`src/rtl/ipsxe_floating_point_pkg.sv`:
```
// rtl/ipsxe_floating_point_pkg.sv - shared widths, special-value patterns and operand classes
package ipsxe_floating_point_pkg;

  localparam int DEF_EXPONENT_SIZE = 11;
  localparam int DEF_MANTISSA_SIZE = 52;
  localparam int DEF_GUARD_BITS    = 3;

  localparam int W_MANT_IN = DEF_MANTISSA_SIZE + DEF_GUARD_BITS + 2;
  localparam int W_RESULT  = DEF_EXPONENT_SIZE + DEF_MANTISSA_SIZE + 1;

  localparam logic [W_RESULT-1:0] QNAN_PATTERN =
    {1'b0, {DEF_EXPONENT_SIZE{1'b1}}, 1'b1, {(DEF_MANTISSA_SIZE-1){1'b0}}};
  localparam logic [W_RESULT-1:0] INF_PATTERN =
    {1'b0, {DEF_EXPONENT_SIZE{1'b1}}, {DEF_MANTISSA_SIZE{1'b0}}};
  localparam logic [W_RESULT-1:0] ZERO_PATTERN = '0;

  typedef enum logic [1:0] {
    CLS_FINITE = 2'd0,
    CLS_ZERO   = 2'd1,
    CLS_INF    = 2'd2,
    CLS_NAN    = 2'd3
  } op_class_e;

  // NaN wins over everything so a malformed multi-hot class still yields a NaN result
  function automatic op_class_e classify(input logic is_zero, input logic is_inf,
                                         input logic is_nan);
    if (is_nan)       return CLS_NAN;
    else if (is_zero) return CLS_ZERO;
    else if (is_inf)  return CLS_INF;
    else              return CLS_FINITE;
  endfunction

endpackage

```
`src/rtl/ipsxe_floating_point_round_rne_v1_0.sv`:
```
// rtl/ipsxe_floating_point_round_rne_v1_0.sv - combinational round-to-nearest-even incrementer
module ipsxe_floating_point_round_rne_v1_0 #(
  parameter int MANTISSA_SIZE = 52,
  parameter int GUARD_BITS    = 3
) (
  input  logic [MANTISSA_SIZE+GUARD_BITS+1:0] value,
  output logic [MANTISSA_SIZE+1:0]            rounded
);

  logic lsb;
  logic rnd;
  logic sticky;
  logic incr;

  assign lsb    = value[GUARD_BITS];
  assign rnd    = value[GUARD_BITS-1];
  assign sticky = |value[GUARD_BITS-2:0];
  // Round up above half, or exactly at half when the kept LSB is odd
  assign incr   = rnd & (sticky | lsb);

  // Input never exceeds 2.0, and 2.0 has clear guard bits, so the add cannot overflow
  assign rounded = value[MANTISSA_SIZE+GUARD_BITS+1:GUARD_BITS]
                 + {{(MANTISSA_SIZE+1){1'b0}}, incr};

endmodule

```
`src/rtl/ipsxe_floating_point_invsqrt_pack_v1_0.sv`:
```
// rtl/ipsxe_floating_point_invsqrt_pack_v1_0.sv - invsqrt round, normalise, special override and pack
module ipsxe_floating_point_invsqrt_pack_v1_0
  import ipsxe_floating_point_pkg::*;
#(
  parameter int EXPONENT_SIZE = DEF_EXPONENT_SIZE,
  parameter int MANTISSA_SIZE = DEF_MANTISSA_SIZE,
  parameter int GUARD_BITS    = DEF_GUARD_BITS
) (
  input  logic                                   i_clk,
  input  logic                                   i_rst_n,
  input  logic                                   i_valid,
  output logic                                   o_ready,
  input  logic [EXPONENT_SIZE-1:0]               i_exp_invsqrt_minus1,
  input  logic [MANTISSA_SIZE+GUARD_BITS+1:0]    i_mant,
  input  logic                                   i_sign,
  input  logic                                   i_is_zero,
  input  logic                                   i_is_inf,
  input  logic                                   i_is_nan,
  output logic                                   o_valid,
  input  logic                                   i_ready,
  output logic [EXPONENT_SIZE+MANTISSA_SIZE:0]   o_result,
  output logic                                   o_invalid,
  output logic                                   o_divide_by_zero
);

  localparam int WRND = MANTISSA_SIZE + 2;
  localparam int WRES = EXPONENT_SIZE + MANTISSA_SIZE + 1;

  localparam logic [EXPONENT_SIZE-1:0] EXP_ONES  = '1;
  localparam logic [EXPONENT_SIZE-1:0] EXP_ONE   = {{(EXPONENT_SIZE-1){1'b0}}, 1'b1};
  localparam logic [MANTISSA_SIZE-1:0] FRAC_ZERO = '0;
  localparam logic [WRES-1:0]          QNAN      =
    {1'b0, EXP_ONES, 1'b1, {(MANTISSA_SIZE-1){1'b0}}};

  logic v1;
  logic v2;
  logic ready1;
  logic ready2;

  logic [WRND-1:0]          rnd_value;
  logic [WRND-1:0]          s1_rounded;
  logic [EXPONENT_SIZE-1:0] s1_exp;
  logic                     s1_sign;
  op_class_e                s1_class;

  logic                     carry;
  logic [EXPONENT_SIZE-1:0] exp_out;
  logic [MANTISSA_SIZE-1:0] frac;
  logic [WRES-1:0]          result_d;
  logic                     invalid_d;
  logic                     dbz_d;
  logic                     unused_hidden_bit;

  // A stage accepts new data when empty or when its contents leave this cycle
  assign ready2  = ~v2 | i_ready;
  assign ready1  = ~v1 | ready2;
  assign o_ready = ready1;
  assign o_valid = v2;

  ipsxe_floating_point_round_rne_v1_0 #(
    .MANTISSA_SIZE (MANTISSA_SIZE),
    .GUARD_BITS    (GUARD_BITS)
  ) u_round (
    .value   (i_mant),
    .rounded (rnd_value)
  );

  // Stage 1: capture the rounded significand with exponent, sign and class
  always_ff @(posedge i_clk or negedge i_rst_n) begin
    if (!i_rst_n) begin
      v1         <= 1'b0;
      s1_rounded <= '0;
      s1_exp     <= '0;
      s1_sign    <= 1'b0;
      s1_class   <= CLS_FINITE;
    end else if (ready1) begin
      v1 <= i_valid;
      if (i_valid) begin
        s1_rounded <= rnd_value;
        s1_exp     <= i_exp_invsqrt_minus1;
        s1_sign    <= i_sign;
        s1_class   <= classify(i_is_zero, i_is_inf, i_is_nan);
      end
    end
  end

  // A rounded value of exactly 2.0 renormalises to 1.0 with the exponent bumped
  assign carry             = s1_rounded[MANTISSA_SIZE+1];
  assign exp_out           = carry ? (s1_exp + EXP_ONE) : s1_exp;
  assign frac              = carry ? FRAC_ZERO : s1_rounded[MANTISSA_SIZE-1:0];
  assign unused_hidden_bit = s1_rounded[MANTISSA_SIZE];

  // Special-value override in priority order: NaN, zero, infinity, sign check
  always_comb begin
    result_d  = '0;
    invalid_d = 1'b0;
    dbz_d     = 1'b0;
    case (s1_class)
      CLS_NAN: begin
        result_d = QNAN;
      end
      CLS_ZERO: begin
        result_d = {s1_sign, EXP_ONES, FRAC_ZERO};
        dbz_d    = 1'b1;
      end
      CLS_INF: begin
        if (s1_sign) begin
          result_d  = QNAN;
          invalid_d = 1'b1;
        end
      end
      default: begin
        if (s1_sign) begin
          result_d  = QNAN;
          invalid_d = 1'b1;
        end else begin
          result_d = {1'b0, exp_out, frac};
        end
      end
    endcase
  end

  // Stage 2: output register, held while downstream stalls
  always_ff @(posedge i_clk or negedge i_rst_n) begin
    if (!i_rst_n) begin
      v2               <= 1'b0;
      o_result         <= '0;
      o_invalid        <= 1'b0;
      o_divide_by_zero <= 1'b0;
    end else if (ready2) begin
      v2 <= v1;
      if (v1) begin
        o_result         <= result_d;
        o_invalid        <= invalid_d;
        o_divide_by_zero <= dbz_d;
      end
    end
  end

endmodule

```
`config.mk`:
```
export PLATFORM = asap7
export DESIGN_NAME = ipsxe_floating_point_invsqrt_pack_v1_0
export DESIGN_NICKNAME = d
export VERILOG_FILES = /design/src/rtl/ipsxe_floating_point_pkg.sv /design/src/rtl/ipsxe_floating_point_round_rne_v1_0.sv /design/src/rtl/ipsxe_floating_point_invsqrt_pack_v1_0.sv
export SDC_FILE = /design/constraint.sdc
export NUM_CORES = 1
export LEC_CHECK = 0
export BUFFER_PORTS_ARGS = -buffer_cell BUFx2_ASAP7_75t_R
export CORE_AREA = 1 1 12.6 24.3
export CORNER = BC
export CTS_CLUSTER_SIZE = 8
export DETAILED_ROUTE_END_ITERATION = 16
export DIE_AREA = 0 0 13.6 25.3
export PLACE_DENSITY = 0.72
export SLEW_MARGIN = 20
export SYNTH_ARGS = -nofsm -noshare
export SYNTH_HDL_FRONTEND = slang
export SYNTH_SLANG_ARGS = --single-unit
```
`constraint.sdc`:
```
# times in ps, capacitances in fF
create_clock -name i_clk -period 210 [get_ports i_clk]
set_input_delay 10.5 -clock i_clk [delete_from_list [all_inputs] [get_ports i_clk]]
set_output_delay 10.5 -clock i_clk [all_outputs]
set_load 1 [all_outputs]
```
`asap7_excerpts/config.mk`:
```
# From asap7/config.mk (excerpt)
# The design's config.mk overrides what is set with ?=.
export DONT_USE_CELLS          = *x1p*_ASAP7* *xp*_ASAP7*
export DONT_USE_CELLS          += SDF* ICG*
export IO_PLACER_H             ?= M4
export IO_PLACER_V             ?= M5
export PLACE_DENSITY ?= 0.60
export MIN_ROUTING_LAYER       ?= M2
export MIN_CLK_ROUTING_LAYER   ?= M4
export MAX_ROUTING_LAYER       ?= M7
```
`asap7_excerpts/tech.lef`:
```
# From asap7/lef/asap7_tech_1x_201209.lef (excerpt)
LAYER M1
  TYPE ROUTING ;
  DIRECTION VERTICAL ;
  PITCH 0.036 ;
  WIDTH 0.018 ;
END M1
LAYER M2
  TYPE ROUTING ;
  DIRECTION HORIZONTAL ;
  WIDTH 0.018 ;
  PITCH 0.045 0.036 ;
END M2
LAYER M3
  TYPE ROUTING ;
  DIRECTION VERTICAL ;
  PITCH 0.036 ;
  WIDTH 0.018 ;
END M3
LAYER M4
  TYPE ROUTING ;
  DIRECTION HORIZONTAL ;
  PITCH 0.048 ;
  WIDTH 0.024 ;
END M4
LAYER M5
  TYPE ROUTING ;
  DIRECTION VERTICAL ;
  PITCH 0.048 ;
  WIDTH 0.024 ;
END M5
LAYER M6
  TYPE ROUTING ;
  DIRECTION HORIZONTAL ;
  PITCH 0.064 ;
  WIDTH 0.032 ;
END M6
LAYER M7
  TYPE ROUTING ;
  DIRECTION VERTICAL ;
  PITCH 0.064 ;
  WIDTH 0.032 ;
  TYPE ROUTING ;
  DIRECTION VERTICAL ;
END M7
# From asap7/lef/asap7sc7p5t_28_R_1x_220121a.lef (excerpt)
SITE asap7sc7p5t
  CLASS CORE ;
  SIZE 0.054 BY 0.270 ;
END asap7sc7p5t
```
`asap7_excerpts/setRC.tcl`:
```
# From asap7/setRC.tcl (excerpt)
# Resistance in kohm and capacitance in fF, per um of wire. Final timing uses extracted values instead.
set_layer_rc -layer M2 -resistance 4.62311E-02 -capacitance 1.84542E-01
set_layer_rc -layer M3 -resistance 3.63251E-02 -capacitance 1.53955E-01
set_layer_rc -layer M4 -resistance 2.03083E-02 -capacitance 1.89434E-01
set_layer_rc -layer M5 -resistance 1.93005E-02 -capacitance 1.71593E-01
set_layer_rc -layer M6 -resistance 1.18619E-02 -capacitance 1.76146E-01
set_layer_rc -layer M7 -resistance 1.25311E-02 -capacitance 1.47030E-01
set_wire_rc -signal -resistance 3.23151E-02 -capacitance 1.73323E-01
set_wire_rc -clock -resistance 5.13971E-02 -capacitance 1.44549E-01
```
`asap7_excerpts/cells.lib`:
```
/* Excerpt of the cell library that the flow read, with its values unchanged. Cells: for some kinds
   of gate, the type with the most instances after synthesis of the first run. Some cells of the
   worst setup path after layout of the first run are included. Some of that path's arcs have their
   delay table, with only the index points near the path's slews and loads. Where several tables fit
   an arc's edges, the slowest sets its delay; tables that set no delay on this path are left out.
   Further tables are examples, with their first few index points only. Units and nominal
   conditions, the same in each file, are given once. Other cells, attributes and tables are
   omitted. */
/* asap7/lib/NLDM/asap7sc7p5t_AO_RVT_FF_nldm_211120.lib.gz */
library (asap7sc7p5t_AO_RVT_FF_nldm_211120) {
  delay_model : table_lookup;
  capacitive_load_unit (1,ff);
  leakage_power_unit : "1pW";
  time_unit : "1ps";
  voltage_unit : "1V";
  nom_temperature : 0;
  nom_voltage : 0.77;
  operating_conditions (PVT_0P77V_0C) {
    process : 1;
    temperature : 0;
    voltage : 0.77;
  }
  lu_table_template (delay_template_7x7_x1) {
    variable_1 : input_net_transition;
    variable_2 : total_output_net_capacitance;
  }
  cell (AOI21x1_ASAP7_75t_R) {
    area : 0.11664;
    pin (Y) {
      direction : output;
      function : "(!A1 * !B) + (!A2 * !B)";
      timing () {
        related_pin : "B";
        timing_sense : negative_unate;
        timing_type : combinational;
        when : "(A1 * !A2)";
        cell_rise (delay_template_7x7_x1) {
          index_1 ("5, 10, 20");
          index_2 ("0.36, 0.72");
          values ( \
            "6.58224, 7.57425", \
            "8.05003, 9.04459", \
            "10.1169, 11.4443" \
          );
        }
      }
    }
    pin (A1) {
      direction : input;
      capacitance : 1.23979;
    }
    pin (A2) {
      direction : input;
      capacitance : 1.08977;
    }
    pin (B) {
      direction : input;
      capacitance : 1.24162;
    }
  }
}
/* asap7/lib/NLDM/asap7sc7p5t_INVBUF_RVT_FF_nldm_220122.lib.gz */
library (asap7sc7p5t_INVBUF_RVT_FF_nldm_211120) {
  lu_table_template (delay_template_7x7_x1) {
    variable_1 : input_net_transition;
    variable_2 : total_output_net_capacitance;
  }
  cell (BUFx2_ASAP7_75t_R) {
    area : 0.0729;
    pin (Y) {
      direction : output;
      function : "A";
      timing () {
        related_pin : "A";
        timing_sense : positive_unate;
        timing_type : combinational;
        cell_fall (delay_template_7x7_x1) {
          index_1 ("5, 10, 20");
          index_2 ("1.44, 2.88, 5.76");
          values ( \
            "13.3951, 15.6055, 19.421", \
            "15.033, 17.2451, 21.0313", \
            "18.1586, 20.3794, 24.1683" \
          );
        }
      }
    }
    pin (A) {
      direction : input;
      capacitance : 0.577042;
    }
  }
  cell (INVx1_ASAP7_75t_R) {
    area : 0.04374;
    leakage_power () {
      value : 32.6162;
    }
    pin (Y) {
      direction : output;
      function : "!A";
    }
    pin (A) {
      direction : input;
      capacitance : 0.683716;
    }
  }
}
/* asap7/lib/NLDM/asap7sc7p5t_OA_RVT_FF_nldm_211120.lib.gz */
library (asap7sc7p5t_OA_RVT_FF_nldm_211120) {
  lu_table_template (delay_template_7x7_x1) {
    variable_1 : input_net_transition;
    variable_2 : total_output_net_capacitance;
  }
  cell (OA211x2_ASAP7_75t_R) {
    area : 0.11664;
    pin (Y) {
      direction : output;
      function : "(A1 * B * C) + (A2 * B * C)";
      timing () {
        related_pin : "C";
        timing_sense : positive_unate;
        timing_type : combinational;
        when : "(A1 * A2 * B)";
        cell_fall (delay_template_7x7_x1) {
          index_1 ("20, 40");
          index_2 ("1.44, 2.88, 5.76");
          values ( \
            "31.9513, 34.8739, 39.486", \
            "39.046, 41.9706, 46.5695" \
          );
        }
      }
    }
    pin (A1) {
      direction : input;
      capacitance : 0.541166;
    }
    pin (A2) {
      direction : input;
      capacitance : 0.570419;
    }
    pin (B) {
      direction : input;
      capacitance : 0.437017;
    }
    pin (C) {
      direction : input;
      capacitance : 0.447261;
    }
  }
  cell (OAI22x1_ASAP7_75t_R) {
    area : 0.1458;
    leakage_power () {
      value : 120.078;
    }
    pin (Y) {
      direction : output;
      function : "(!A1 * !A2) + (!B1 * !B2)";
    }
    pin (A1) {
      direction : input;
      capacitance : 1.19764;
    }
    pin (A2) {
      direction : input;
      capacitance : 1.33519;
    }
    pin (B1) {
      direction : input;
      capacitance : 1.10439;
    }
    pin (B2) {
      direction : input;
      capacitance : 1.24926;
    }
  }
}
/* asap7/lib/NLDM/asap7sc7p5t_SIMPLE_RVT_FF_nldm_211120.lib.gz */
library (asap7sc7p5t_SIMPLE_RVT_FF_nldm_250407) {
  lu_table_template (delay_template_7x7) {
    variable_1 : input_net_transition;
    variable_2 : total_output_net_capacitance;
  }
  cell (AND4x1_ASAP7_75t_R) {
    area : 0.10206;
    cell_leakage_power : 60.849;
    leakage_power () {
      value : 60.849;
    }
    pin (Y) {
      direction : output;
      function : "(A * B * C * D)";
    }
    pin (A) {
      direction : input;
      capacitance : 0.65759;
    }
    pin (B) {
      direction : input;
      capacitance : 0.613859;
    }
    pin (C) {
      direction : input;
      capacitance : 0.612111;
    }
    pin (D) {
      direction : input;
      capacitance : 0.630056;
    }
  }
  cell (NAND2x1_ASAP7_75t_R) {
    area : 0.08748;
    cell_leakage_power : 73.0228;
    leakage_power () {
      value : 73.0228;
    }
    pin (Y) {
      direction : output;
      function : "(!A) + (!B)";
    }
    pin (A) {
      direction : input;
      capacitance : 1.07898;
    }
    pin (B) {
      direction : input;
      capacitance : 1.08055;
    }
  }
  cell (OR3x2_ASAP7_75t_R) {
    area : 0.10206;
    pin (Y) {
      direction : output;
      function : "(A) + (B) + (C)";
      timing () {
        related_pin : "A";
        timing_sense : positive_unate;
        timing_type : combinational;
        cell_fall (delay_template_7x7) {
          index_1 ("5, 10");
          index_2 ("2.88, 5.76");
          values ( \
            "25.6574, 30.3851", \
            "26.8677, 31.597" \
          );
        }
      }
    }
    pin (A) {
      direction : input;
      capacitance : 0.654571;
    }
    pin (B) {
      direction : input;
      capacitance : 0.613134;
    }
    pin (C) {
      direction : input;
      capacitance : 0.643408;
    }
  }
}
/* asap7/lib/NLDM/asap7sc7p5t_SEQ_RVT_FF_nldm_220123.lib */
library (asap7sc7p5t_SEQ_RVT_FF_nldm_220123) {
  lu_table_template (delay_template_7x7) {
    variable_1 : input_net_transition;
    variable_2 : total_output_net_capacitance;
  }
  power_lut_template (passive_power_template_7x1) {
    variable_1 : input_transition_time;
  }
  cell (DFFASRHQNx1_ASAP7_75t_R) {
    area : 0.37908;
    leakage_power () {
      value : 190.671;
    }
    pin (QN) {
      direction : output;
      function : "IQN";
      timing () {
        related_pin : "CLK";
        timing_sense : non_unate;
        timing_type : rising_edge;
        cell_fall (delay_template_7x7) {
          index_1 ("5, 10, 20");
          index_2 ("0.72, 1.44, 2.88");
          values ( \
            "36.5224, 40.4407, 46.7566", \
            "38.0546, 41.9779, 48.2945", \
            "40.8568, 44.7739, 51.0991" \
          );
        }
      }
    }
    pin (CLK) {
      direction : input;
      capacitance : 0.503152;
      internal_power () {
        when : "(!D * !RESETN * !SETN * !QN)";
        rise_power (passive_power_template_7x1) {
          index_1 ("5, 10, 20");
          values ( \
            "0.3345, 0.32966, 0.324972" \
          );
        }
      }
    }
    pin (D) {
      direction : input;
      capacitance : 0.623429;
    }
    pin (RESETN) {
      direction : input;
      capacitance : 0.802909;
    }
    pin (SETN) {
      direction : input;
      capacitance : 1.16446;
    }
    ff (IQN,IQNN) {
      clear : "!SETN";
      clocked_on : "CLK";
      next_state : "!D";
      preset : "!RESETN";
    }
  }
}
```
Word level (Yosys, flattened, before mapping) --
Index checks and enable logic that the tools add are counted.
Word-level totals: flip-flop bits (word level) 136, latch bits 0, bits in writable memories 0, bits in read-only memories 0, bits of input ports 76, memories 0
Cells by class: $add $sub $neg 2, $mul 0, div/mod/pow operators 0, $lt $le $gt $ge 0, equality and inequality tests 3, shifts and indexed selects 0, mux-type cells 11, bitwise gates (word level) 6, reduce and logical (&&, ||, !) cells 4
Operator list (count):
- 64-bit case mux with 3 select lines | 1
- 63-bit 2-to-1 mux | 2
- 54-bit by 1-bit adder with 54-bit output | 1
- 52-bit 2-to-1 mux | 1
- 11-bit by 1-bit adder with 11-bit output (second input constant) | 1
- 11-bit 2-to-1 mux | 1
- 2-bit 2-to-1 mux | 3
- 2-bit == test (second input constant) | 2
- 2-bit AND reduction | 2
- 2-bit OR reduction | 2
- 1-bit 2-to-1 mux | 3
- 1-bit OR | 3
- 2-bit by 1-bit == test with 1-bit output (second input constant) | 1
- 1-bit inverter | 2
- 1-bit AND | 1

Depth between registers and ports, before layout --
Gate-level depths: netlist of the first run.
depth after elaboration 4, mapped depth 7, gate-level depth less buffers 5

By module --
A second synthesis of the first run with hierarchy kept.
Unflattened totals: cell total of the unflattened synthesis 647, area total of the unflattened synthesis 102.862 um^2
Modules (own cells, without submodules):
- ipsxe_floating_point_invsqrt_pack_v1_0 | times used 1, cells an instance 490, area each 83.179 um^2, sequential area each 51.176 um^2
- ipsxe_floating_point_round_rne_v1_0 | times used 1, cells an instance 157, area each 19.683 um^2, sequential area each 0.000 um^2

Worst setup path before layout of the first run --
No wires, ideal clock.
path type reg-to-reg, from reg s1_rounded[53], to reg o_result[62], library setup time 14.7 ps, arrival time 190.7 ps, data required time 195.3 ps, slack 4.6 ps, cell stages (with the launch flop) 8, path buffers 2, clock period less this slack 205.4 ps, cells stage by stage DFFASRHQNx1 -> BUFx2 -> OR4x1 -> BUFx2 -> OR5x1 -> XOR2x2 -> AO21x1 -> OA21x2
On the way: cells in the longest elaborated chain, start to end 3
RTL lines:
- from (decl) | RTL line ipsxe_floating_point_invsqrt_pack_v1_0.sv:41 | logic [WRND-1:0] s1_rounded;
- from (signal assigned) | RTL line ipsxe_floating_point_invsqrt_pack_v1_0.sv:79 | s1_rounded <= rnd_value;
- 11-bit 2-to-1 mux | RTL line ipsxe_floating_point_invsqrt_pack_v1_0.sv:89 | assign exp_out = carry ? (s1_exp + EXP_ONE) : s1_exp;
- 63-bit 2-to-1 mux | RTL line ipsxe_floating_point_invsqrt_pack_v1_0.sv:113 | if (s1_sign) begin
- 64-bit case mux with 3 select lines | RTL line ipsxe_floating_point_invsqrt_pack_v1_0.sv:98 | case (s1_class)
- to (signal assigned) | RTL line ipsxe_floating_point_invsqrt_pack_v1_0.sv:133 | o_result <= result_d;
- to (decl) | RTL line ipsxe_floating_point_invsqrt_pack_v1_0.sv:21 | output logic [EXPONENT_SIZE+MANTISSA_SIZE:0] o_result,
No other way between the ends. A chain may end at the register's enable or synchronous reset.

Worst setup path in the final report of the first run --
from reg v2 (netlist: o_valid), to reg s1_class[1]
On the way: cells in the longest elaborated chain, start to end 4
RTL lines:
- from (decl) | RTL line ipsxe_floating_point_invsqrt_pack_v1_0.sv:36 | logic v2;
- from (signal assigned) | RTL line ipsxe_floating_point_invsqrt_pack_v1_0.sv:131 | v2 <= v1;
- 1-bit inverter | RTL line ipsxe_floating_point_invsqrt_pack_v1_0.sv:55 | assign ready2 = ~v2 | i_ready;
- 1-bit OR | RTL line ipsxe_floating_point_invsqrt_pack_v1_0.sv:55
- 1-bit OR | RTL line ipsxe_floating_point_invsqrt_pack_v1_0.sv:56 | assign ready1 = ~v1 | ready2;
- 2-bit AND reduction (no source line)
- to (signal assigned) | RTL line ipsxe_floating_point_invsqrt_pack_v1_0.sv:82 | s1_class <= classify(i_is_zero, i_is_inf, i_is_nan);
- to (decl) | RTL line ipsxe_floating_point_invsqrt_pack_v1_0.sv:44 | op_class_e s1_class;
No other way between the ends.

Cells and area after synthesis of the first run, for the excerpt's cell types --
Instances and area:
- DFFASRHQNx1 | count 135, area 51.176 um^2
- INVx1 | count 81, area 3.543 um^2
- OAI22x1 | count 52, area 7.582 um^2
- NAND2x1 | count 46, area 4.024 um^2
- AND4x1 | count 41, area 4.184 um^2
- BUFx2 | count 37, area 2.697 um^2
- AOI21x1 | count 16, area 1.866 um^2
- OA211x2 | count 5, area 0.583 um^2
- other types (25) | count 254, area 29.335 um^2
- total | count 667, area 104.991 um^2

Slew, load and delay along the final worst setup path of the first run --
Extracted parasitics: loads include the wires, and delays are computed at the effective capacitance, not at the whole load.
Launch: path type reg-to-reg, clock arrival at the launching flip-flop 55.3 ps
Arcs:
- DFFASRHQNx1 | arc CLK -> QN, edges rise -> fall, input wire delay 0.0 ps, input slew 9.3 ps, load capacitance 1.98 fF, arc delay 44.1 ps
- BUFx3 | arc A -> Y, edges fall -> fall, input wire delay 0.1 ps, input slew 22.5 ps, load capacitance 3.07 fF, arc delay 19.2 ps
- OR3x2 | arc A -> Y, edges fall -> fall, input wire delay 0.2 ps, input slew 9.0 ps, load capacitance 5.19 fF, arc delay 30.0 ps
- AND2x2 | arc B -> Y, edges fall -> fall, input wire delay 0.4 ps, input slew 21.0 ps, load capacitance 7.09 fF, arc delay 26.3 ps
- OA211x2 | arc C -> Y, edges fall -> fall, input wire delay 0.6 ps, input slew 22.1 ps, load capacitance 0.62 fF, arc delay 31.0 ps
- BUFx2 | arc A -> Y, edges fall -> fall, input wire delay 0.0 ps, input slew 9.1 ps, load capacitance 1.39 fF, arc delay 14.6 ps
- AOI21x1 | arc B -> Y, edges fall -> rise, input wire delay 0.2 ps, input slew 6.9 ps, load capacitance 0.65 fF, arc delay 7.9 ps
- BUFx2 | arc A -> Y, edges rise -> rise, input wire delay 0.1 ps, input slew 13.0 ps, load capacitance 0.84 fF, arc delay 14.2 ps
At the end point: arrival time 244.3 ps, data required time 250.7 ps, slack 6.4 ps

==> results.md, run 1 <==
- H-tree levels: 4
- Overall power: roughly 0.0029 W
- Nets: between 1,000 and 1,500
- ANT nets after route: 0
- FF-to-FF setup slack: approximately 6.4 ps
- Top cells by area, synth: DFFASRHQNx1 49%, OAI22x1 7.2%, XOR2x2 5.0%, OA21x2 4.5%, AND4x1 4.0%
- Reg-to-reg startpoint: o_valid
- Max_slew headroom: 65.99%
- Setup violations, final: 0
- Chip Height: between 20 and 30 um
- Pin count of the biggest net entering global routing: between 50 and 60
- Clock Latency Late Sink: 60 ps
- Hold_ws: -1.492 ps
- Crit Path Class: register to register
- Drt initial violations: ~160
- CP delay by family, top: simple AND/OR/NAND/NOR gates
- # Post-CTS Setup Buffers: 0
- Vias: approximately 8,500
- Total wire length: roughly 2600 um
- Initial core utilization: around two fifths
- Routed length per placed instance: about 1.9 um
- Maximum root-to-sink buffer count: 2
- Area grow syn2layout: 41.80%
- Detailed-route DRC error count: 0
- Setup crit end kind: register
- Status: finished with violations
- Post-detail-place hpwl: between 1500 and 2000 um
- Mapped Area: about 100 um2
- Root Driver: BUFx8
- Cell mode on critical path: BUFx2
- Fmax: a little under 5000 MHz
- Skew final: between 6 and 7 ps
- Final instance area: around 150 um2
- Critical path arrival: 244 ps
- Startpoint Class: register
- Diode count: 0
- Clock Sinks: 135
- Yosys warning total: 1
- FF-to-FF End: s1_class[1]
- Num CTS Buffers: 17
- Maximum VDD drop: about 7.5 mV
- Synthesized area per cell: around 0.16 um2
- I/O Buffers: approximately 140
- Leakage power: 74.96 nW
- Final Max Slew Viols: 0
- GRT Total Usage: just over 9%
- Drt first pass iters: 4
- Power density over the cells: 19,220 nW/um2
- GPL Wtd Cong: between 0.5 and 0.6
- Commonest non-fill, non-tap cell in the layout: BUFx2
- Die W: 13.60 um
- RSZ-0062 raised after global routing: no
- Leading area contributor after synthesis: DFFASRHQNx1
- Crit path max fanout: 7
- Max Cap Violations: 0
- Vias in the first global route: 8,115
- Vias per cell: 6.349
- Least-Margin Pin Slew: about 110 ps
- Row cnt: 86
- Crit path time final: 203.6 ps
- Bufs and invs on worst path: 3
- Final Hold Viols: 1
- Worst Reg-to-Reg Cells: 7
- Period Utilization, post-route: 96.94%
- Final global-route overflow total: 0
- Synth unique cells: 33
- Most frequent cells in the layout: 332 x BUFx2, 135 x DFFASRHQNx1, 135 x TIEHIx1
- Failing checks: hold timing
- I/O Pins: approximately 140
- Req. time, crit path: roughly 250 ps
- Post-Syn Instances: approximately 670
- Critical path cell sequence: BUFx3 -> OR3x2 -> AND2x2 -> OA211x2 -> BUFx2 -> AOI21x1 -> BUFx2
- Sequential element share of the synthesized area: approximately half
- Area after DPL: approximately 130 um2
- Hold crit path type: input port to asynchronous set/reset pin
- CP max stage delay: 44 ps
- Setup_tns: 0 ps
- First-pass GRT wire length: around 4000 um
- Core area: roughly 270 um2
- Clock transition at path regs: 9 ps
- Flops & latches, synth: about 140
- Top-area cell type share of the netlist area: roughly 50%
- CTS tree: built
- Share of layout cells above drive strength 1: a little under half
- CP max-delay cell: DFFASRHQNx1
- Total Die Area: 344.1 um2
==> registers in the layout, indices dropped and copies added (netlist names) <==
register	flops
o_invalid	1
v1	1
s1_rounded	53
s1_exp	11
s1_sign	1
s1_class	2
o_result	64
o_divide_by_zero	1
o_valid	1
==> how the worst max path moves through the flow <==
stage                   startpoint             end  slack, ps  depth (start not counted)
CTS                        o_valid     s1_class[1]          3                          7
finish                     o_valid     s1_class[1]          6                          7
global route               o_valid    o_result[21]          2                          6
global placement         i_mant[5]  s1_rounded[42]          2                          6
floorplan           s1_rounded[53]    o_result[62]          5                          7
detailed placement       i_mant[5]  s1_rounded[42]          1                          6
==> cell type report <==
class | instances | area, um2
tie | 135 | 5.905
sequential | 135 | 51.18
fill | 1307 | 119.5
multi-input combinational | 409 | 47.22
inverter | 81 | 3.543
timing repair buffer | 369 | 28.74
tap | 172 | 5.016
clock inverter | 9 | 0.9623
clock buffer | 22 | 6.313
==> power by group <==
part	total (W)	internal [W]	switching [W]
logic	0.000577	0.000298	0.000279
registers	0.000932	0.000852	0.0000806
clock network	0.00135	0.000883	0.000468
==> metal layers <==
| metal | GRT usage (%) | routed length [um] | vias up |
|---|---|---|---|
| M1 | - | - | 3177 |
| M2 | 20.19 | 875 | 4632 |
| M3 | 19.05 | 1294 | 572 |
| M4 | 3.453 | 315 | 76 |
| M5 | 2.827 | 75 | 0 |
| M6 | 0 | 0 | 0 |
| M7 | 0 | 0 | - |
==> cells in the mapped netlist, drive strengths merged <==
library cell  count
OR2               2
NOR3              1
INV              81
AND4             56
AND5             13
OA22              4
OR5               1
OAI22            52
AOI21            16
OA21             46
OR4               4
AND3             34
OA31              5
BUF              41
OR3              11
AOI221            1
TIEHI             1
OA211             5
DFFASRHQN       135
AND2             17
XNOR2             4
NOR2             15
NAND2            46
AOI211           14
AO21             22
OAI21             5
XOR2             33
NAND3             2
==> worst min-delay path, cell delays in order <==
cell and delay (ps):
BUFx2 10, BUFx2 11, BUFx2 12, BUFx3 14
BUFx6f 23
==> what timing repair did <==
item,4_1_cts,5_1_grt
hold buffers,187,2
hold endpoints to repair,207,2
setup endpoints to repair,0,10
resized for setup,0,2
==> logic make-up (layout without fill, tap and decap cells) <==
logic type | after synthesis | after routing | synth area share (%)
other | 1 | 135 | 0.04166
AOI/OAI and AO/OA | 170 | 170 | 20.54
DFF | 135 | 135 | 48.74
xor gates and xnor gates | 37 | 37 | 5.652
buffers and inverters | 122 | 481 | 6.388
and+or+nand+nor | 202 | 202 | 18.64
==> per-stage QoR <==
stage / utilization (%) / std cells / worst slack [ps]
after global routing: 55.48 / 1332 / 1.671
after floorplan: - / 801 / 4.592
final: 55.48 / 1332 / 6.429
after detailed placement: 47.62 / 1112 / 1.260
after global placement: 47.62 / 1112 / 1.654
after CTS: 55.41 / 1330 / 2.526
(Power assumes the default switching activity.)
==> inputs of run 2 (changes only) <==
Settings changed: CORE_AREA 1 1 12.6 24.3 to 1 1 19.3 15.8, DIE_AREA 0 0 13.6 25.3 to 0 0 20.3 16.8.
==> run 2 against run 1 <==
Effect of this change: the run now ends clean; total power shrank 12%; utilization decreased by 0.14 points; final cell count shrank 2.6%; setup slack got worse by 3.3 ps; non-clock buffer count increased by 29; final area is 1.1% lower; first-iteration DRC count increased by 13%; count of clock-buffer cells in the layout decreased by 4; wire length is 2.2% higher; clock skew decreased by 2.8 ps; critical path type unchanged; largest cell class unchanged; largest power group unchanged.
==> results.md, run 2 (synthesized netlist as in run 1, its figures left out) <==
- RSZ-0062 raised after global routing: yes
- Switching fraction of total power: 32.99% (+4.1 points)
- Chip Height: 16.80 um (-34%)
- Clock Latency Late Sink: 63 ps (+3 ps)
- FF-to-FF setup slack: 3 ps (-3 ps)
- Crit Path Class: register to register
- Place WS: 8.813 ps (+7.553 ps)
- Area grow syn2layout: 40.29%
- Final Max Slew Viols: 0 (unchanged)
- Core area: 266.1 um2 (-0.83%)
- Layout Utilization: 55.35% (-0.14 points)
- GRT Total Usage: 9.434% (+0.14 points)
- Req. time, crit path: 259 ps (+8 ps)
- H-tree levels: 4 (unchanged)
- Vias in the first global route: 8,073 (-0.52%)
- Commonest non-fill, non-tap cell in the layout: BUFx2
- FF-to-FF End: s1_rounded[43]
- Total Die Area: 341.0 um2 (-0.88%)
- Maximum VDD drop: 6.239 mV (-16%)
- Inst Count DP: 1,050 (-5.6%)
- Period Utilization, post-route: 98.51% (+1.6 points)
- M3 WL post-DR: 1243 um (-3.9%)
- Clock Sinks: 135 (unchanged)
- Drt first pass iters: 4 (unchanged)
- Setup ws final: 3.136 ps (-3.293 ps)
- Top reg by flops: o_result
- Min-delay src: i_valid
- Biggest registers after layout: o_result: 64 flops, s1_rounded: 53 flops, s1_exp: 11 flops
- GPL Wtd Cong: 0.5513 (+0.20%)
- Routed M2 length: 1005 um (+15%)
- Clock transition at path regs: 14 ps (+4 ps)
- Worst Hold Endpoint: s1_class[1]
- CTS tree: built
- Critical path arrival: 256 ps (+12 ps)
- Sw Pwr: 0.0008306 W (+0.36%)
- ANT nets after route: 0 (unchanged)
- Nets: 1,253 (+2.4%)
- Sequential cell area: 51.18 um2 (unchanged)
- Detailed-route DRC error count: 0 (unchanged)
- Initial core utilization: 39.45% (+0.33 points)
- Routed length per placed instance: 2.016 um (+4.9%)
- Hold path cells: 5
- Max Cap Violations: 0 (unchanged)
- Combinational share of power: 23.5% (+3.3 points)
- Root Driver: BUFx4
- Max FFs per register: 64 (unchanged)
- Total wire length: 2617 um (+2.2%)
- Most frequent cells in the layout: 352 x BUFx2, 135 x DFFASRHQNx1, 135 x TIEHIx1
- Sequential fraction of design power: 37.0% (+4.4 points)
- Diode count: 0 (unchanged)
- Row cnt: 54 (-37%)
- Worst Reg-to-Reg Cells: 8 (+1)
- Num CTS Buffers: 17 (unchanged)
- Status: finished clean
- Max_slew headroom: 69.55% (+3.6 points)
- Leakage power: 73.35 nW (-2.1%)
- First-pass GRT wire length: 4104 um (+0.86%)
- Startpoint Class: register
- Routed wl M4: 274 um (-13%)
- Overall power: 0.002518 W (-12%)
- Non-Filler Instances: 1,298 (-2.6%)
- Final global-route overflow total: 0 (unchanged)
- I/O Buffers: 143 (unchanged)
- Vias per cell: 6.663 (+4.9%)
- I/O Pins: 144 (unchanged)
- Skew final: 3.990 ps (-2.800 ps)
- Least-Margin Pin Slew: 97.43 ps (-11.41 ps)
- Setup violations, final: 0 (unchanged)
- Fmax: 4834 MHz (-1.6%)
- Clk network pwr share: 39.6% (-7.6 points)
- Final Hold Viols: 0 (-1)
- Layout fillers: 1,315 (+0.61%)
- Crit path time final: 206.9 ps (+3.293 ps)
- Share of layout cells above drive strength 1: 47.48% (+1.4 points)
- Pin count of the biggest net entering global routing: 58 (-1.7%)
- Crit path max fanout: 34 (+27)
- Vias: 8,648 (+2.3%)
- Die W: 20.30 um (+49%)
- Int Pwr: 0.001687 W (-17%)
- Reg-to-reg startpoint: o_valid
- Maximum root-to-sink buffer count: 2 (unchanged)
- Setup crit end kind: register
- Hold_ws: 0.03621 ps (+1.528 ps)
- Power density over the cells: 17,090 nW/um2 (-11%)
- Area of the multi-input gates: 47.20 um2 (about the same)
- Post-detail-place hpwl: 1800 um (+0.37%)
- Drt initial violations: 177 (+13%)
- Hold crit path type: input port to register
-- run 2: changes by cell type in the layout (fill, tap and decap cells not counted), moves of 2 or more --
cell / change
CKINVDCx6p67: +2
BUFx2: +20
INVx5: +3
BUFx3: +8
BUFx16f: -16
BUFx12: -3
BUFx10: +16
BUFx24: -2
-- run 2: worst max-delay path by stage --
stage                   startpoint        endpoint
floorplan           s1_rounded[53]    o_result[62]
global placement         i_mant[5]  s1_rounded[28]
detailed placement       i_mant[5]  s1_rounded[26]
CTS                        o_valid  s1_rounded[47]
global route               o_valid       s1_exp[6]
finish                     o_valid  s1_rounded[43]
-- run 2: final cells by class --
cell class	count	share of cell area [%]
clock buffers	18	2.445
clock inverters	14	1.505
inverters	81	2.405
multi-input cells	409	32.04
flip-flops and latches	135	34.75
well taps	108	2.138
tie cells	135	4.009
repair buffers	398	20.71
-- run 2: layer usage --
metal  share of wire (%)  up-vias  global-route usage [%]
M7                     0        -                       0
M6                     0        0                       0
M5                   3.6        0                   2.450
M4                    10      112                   3.219
M3                    47      632                   18.08
M2                    38     4668                   22.69
M1                     -     3236                       -
-- run 2: power groups by stage --
stage	sequential, W	clock, W	combinational (W)
after detailed placement	0.000947	0	0.000478
final	0.000931	0.000996	0.000591
after CTS	0.000931	0.00100	0.000579
after floorplan	0.000940	0	0.000320
after global placement	0.000946	0	0.000475
after global routing	0.000936	0.00104	0.000618
-- run 2: what timing repair did --
item                                    CTS  global route
setup buffers                             0             6
hold buffers                            209             1
endpoints found under the hold margin   209             1
gates resized for setup                   0             3
endpoints found under the setup margin    0            17
-- run 2: critical path: stages (launching register included) --
cell and delay (ps):
DFFASRHQNx1 45, BUFx3 19, OR3x2 28, NAND2x2 14, BUFx12f 19, AOI211x1 12, BUFx2 18, AOI211x1 9
BUFx2 15
-- run 2: metrics by stage --
step	area [um2]	setup TNS [ps]
finish	147.3	0
detailed placement	125.5	0
floorplan	110.9	0
global placement	125.5	0
CTS	146.6	0
global route	147.3	-8.873
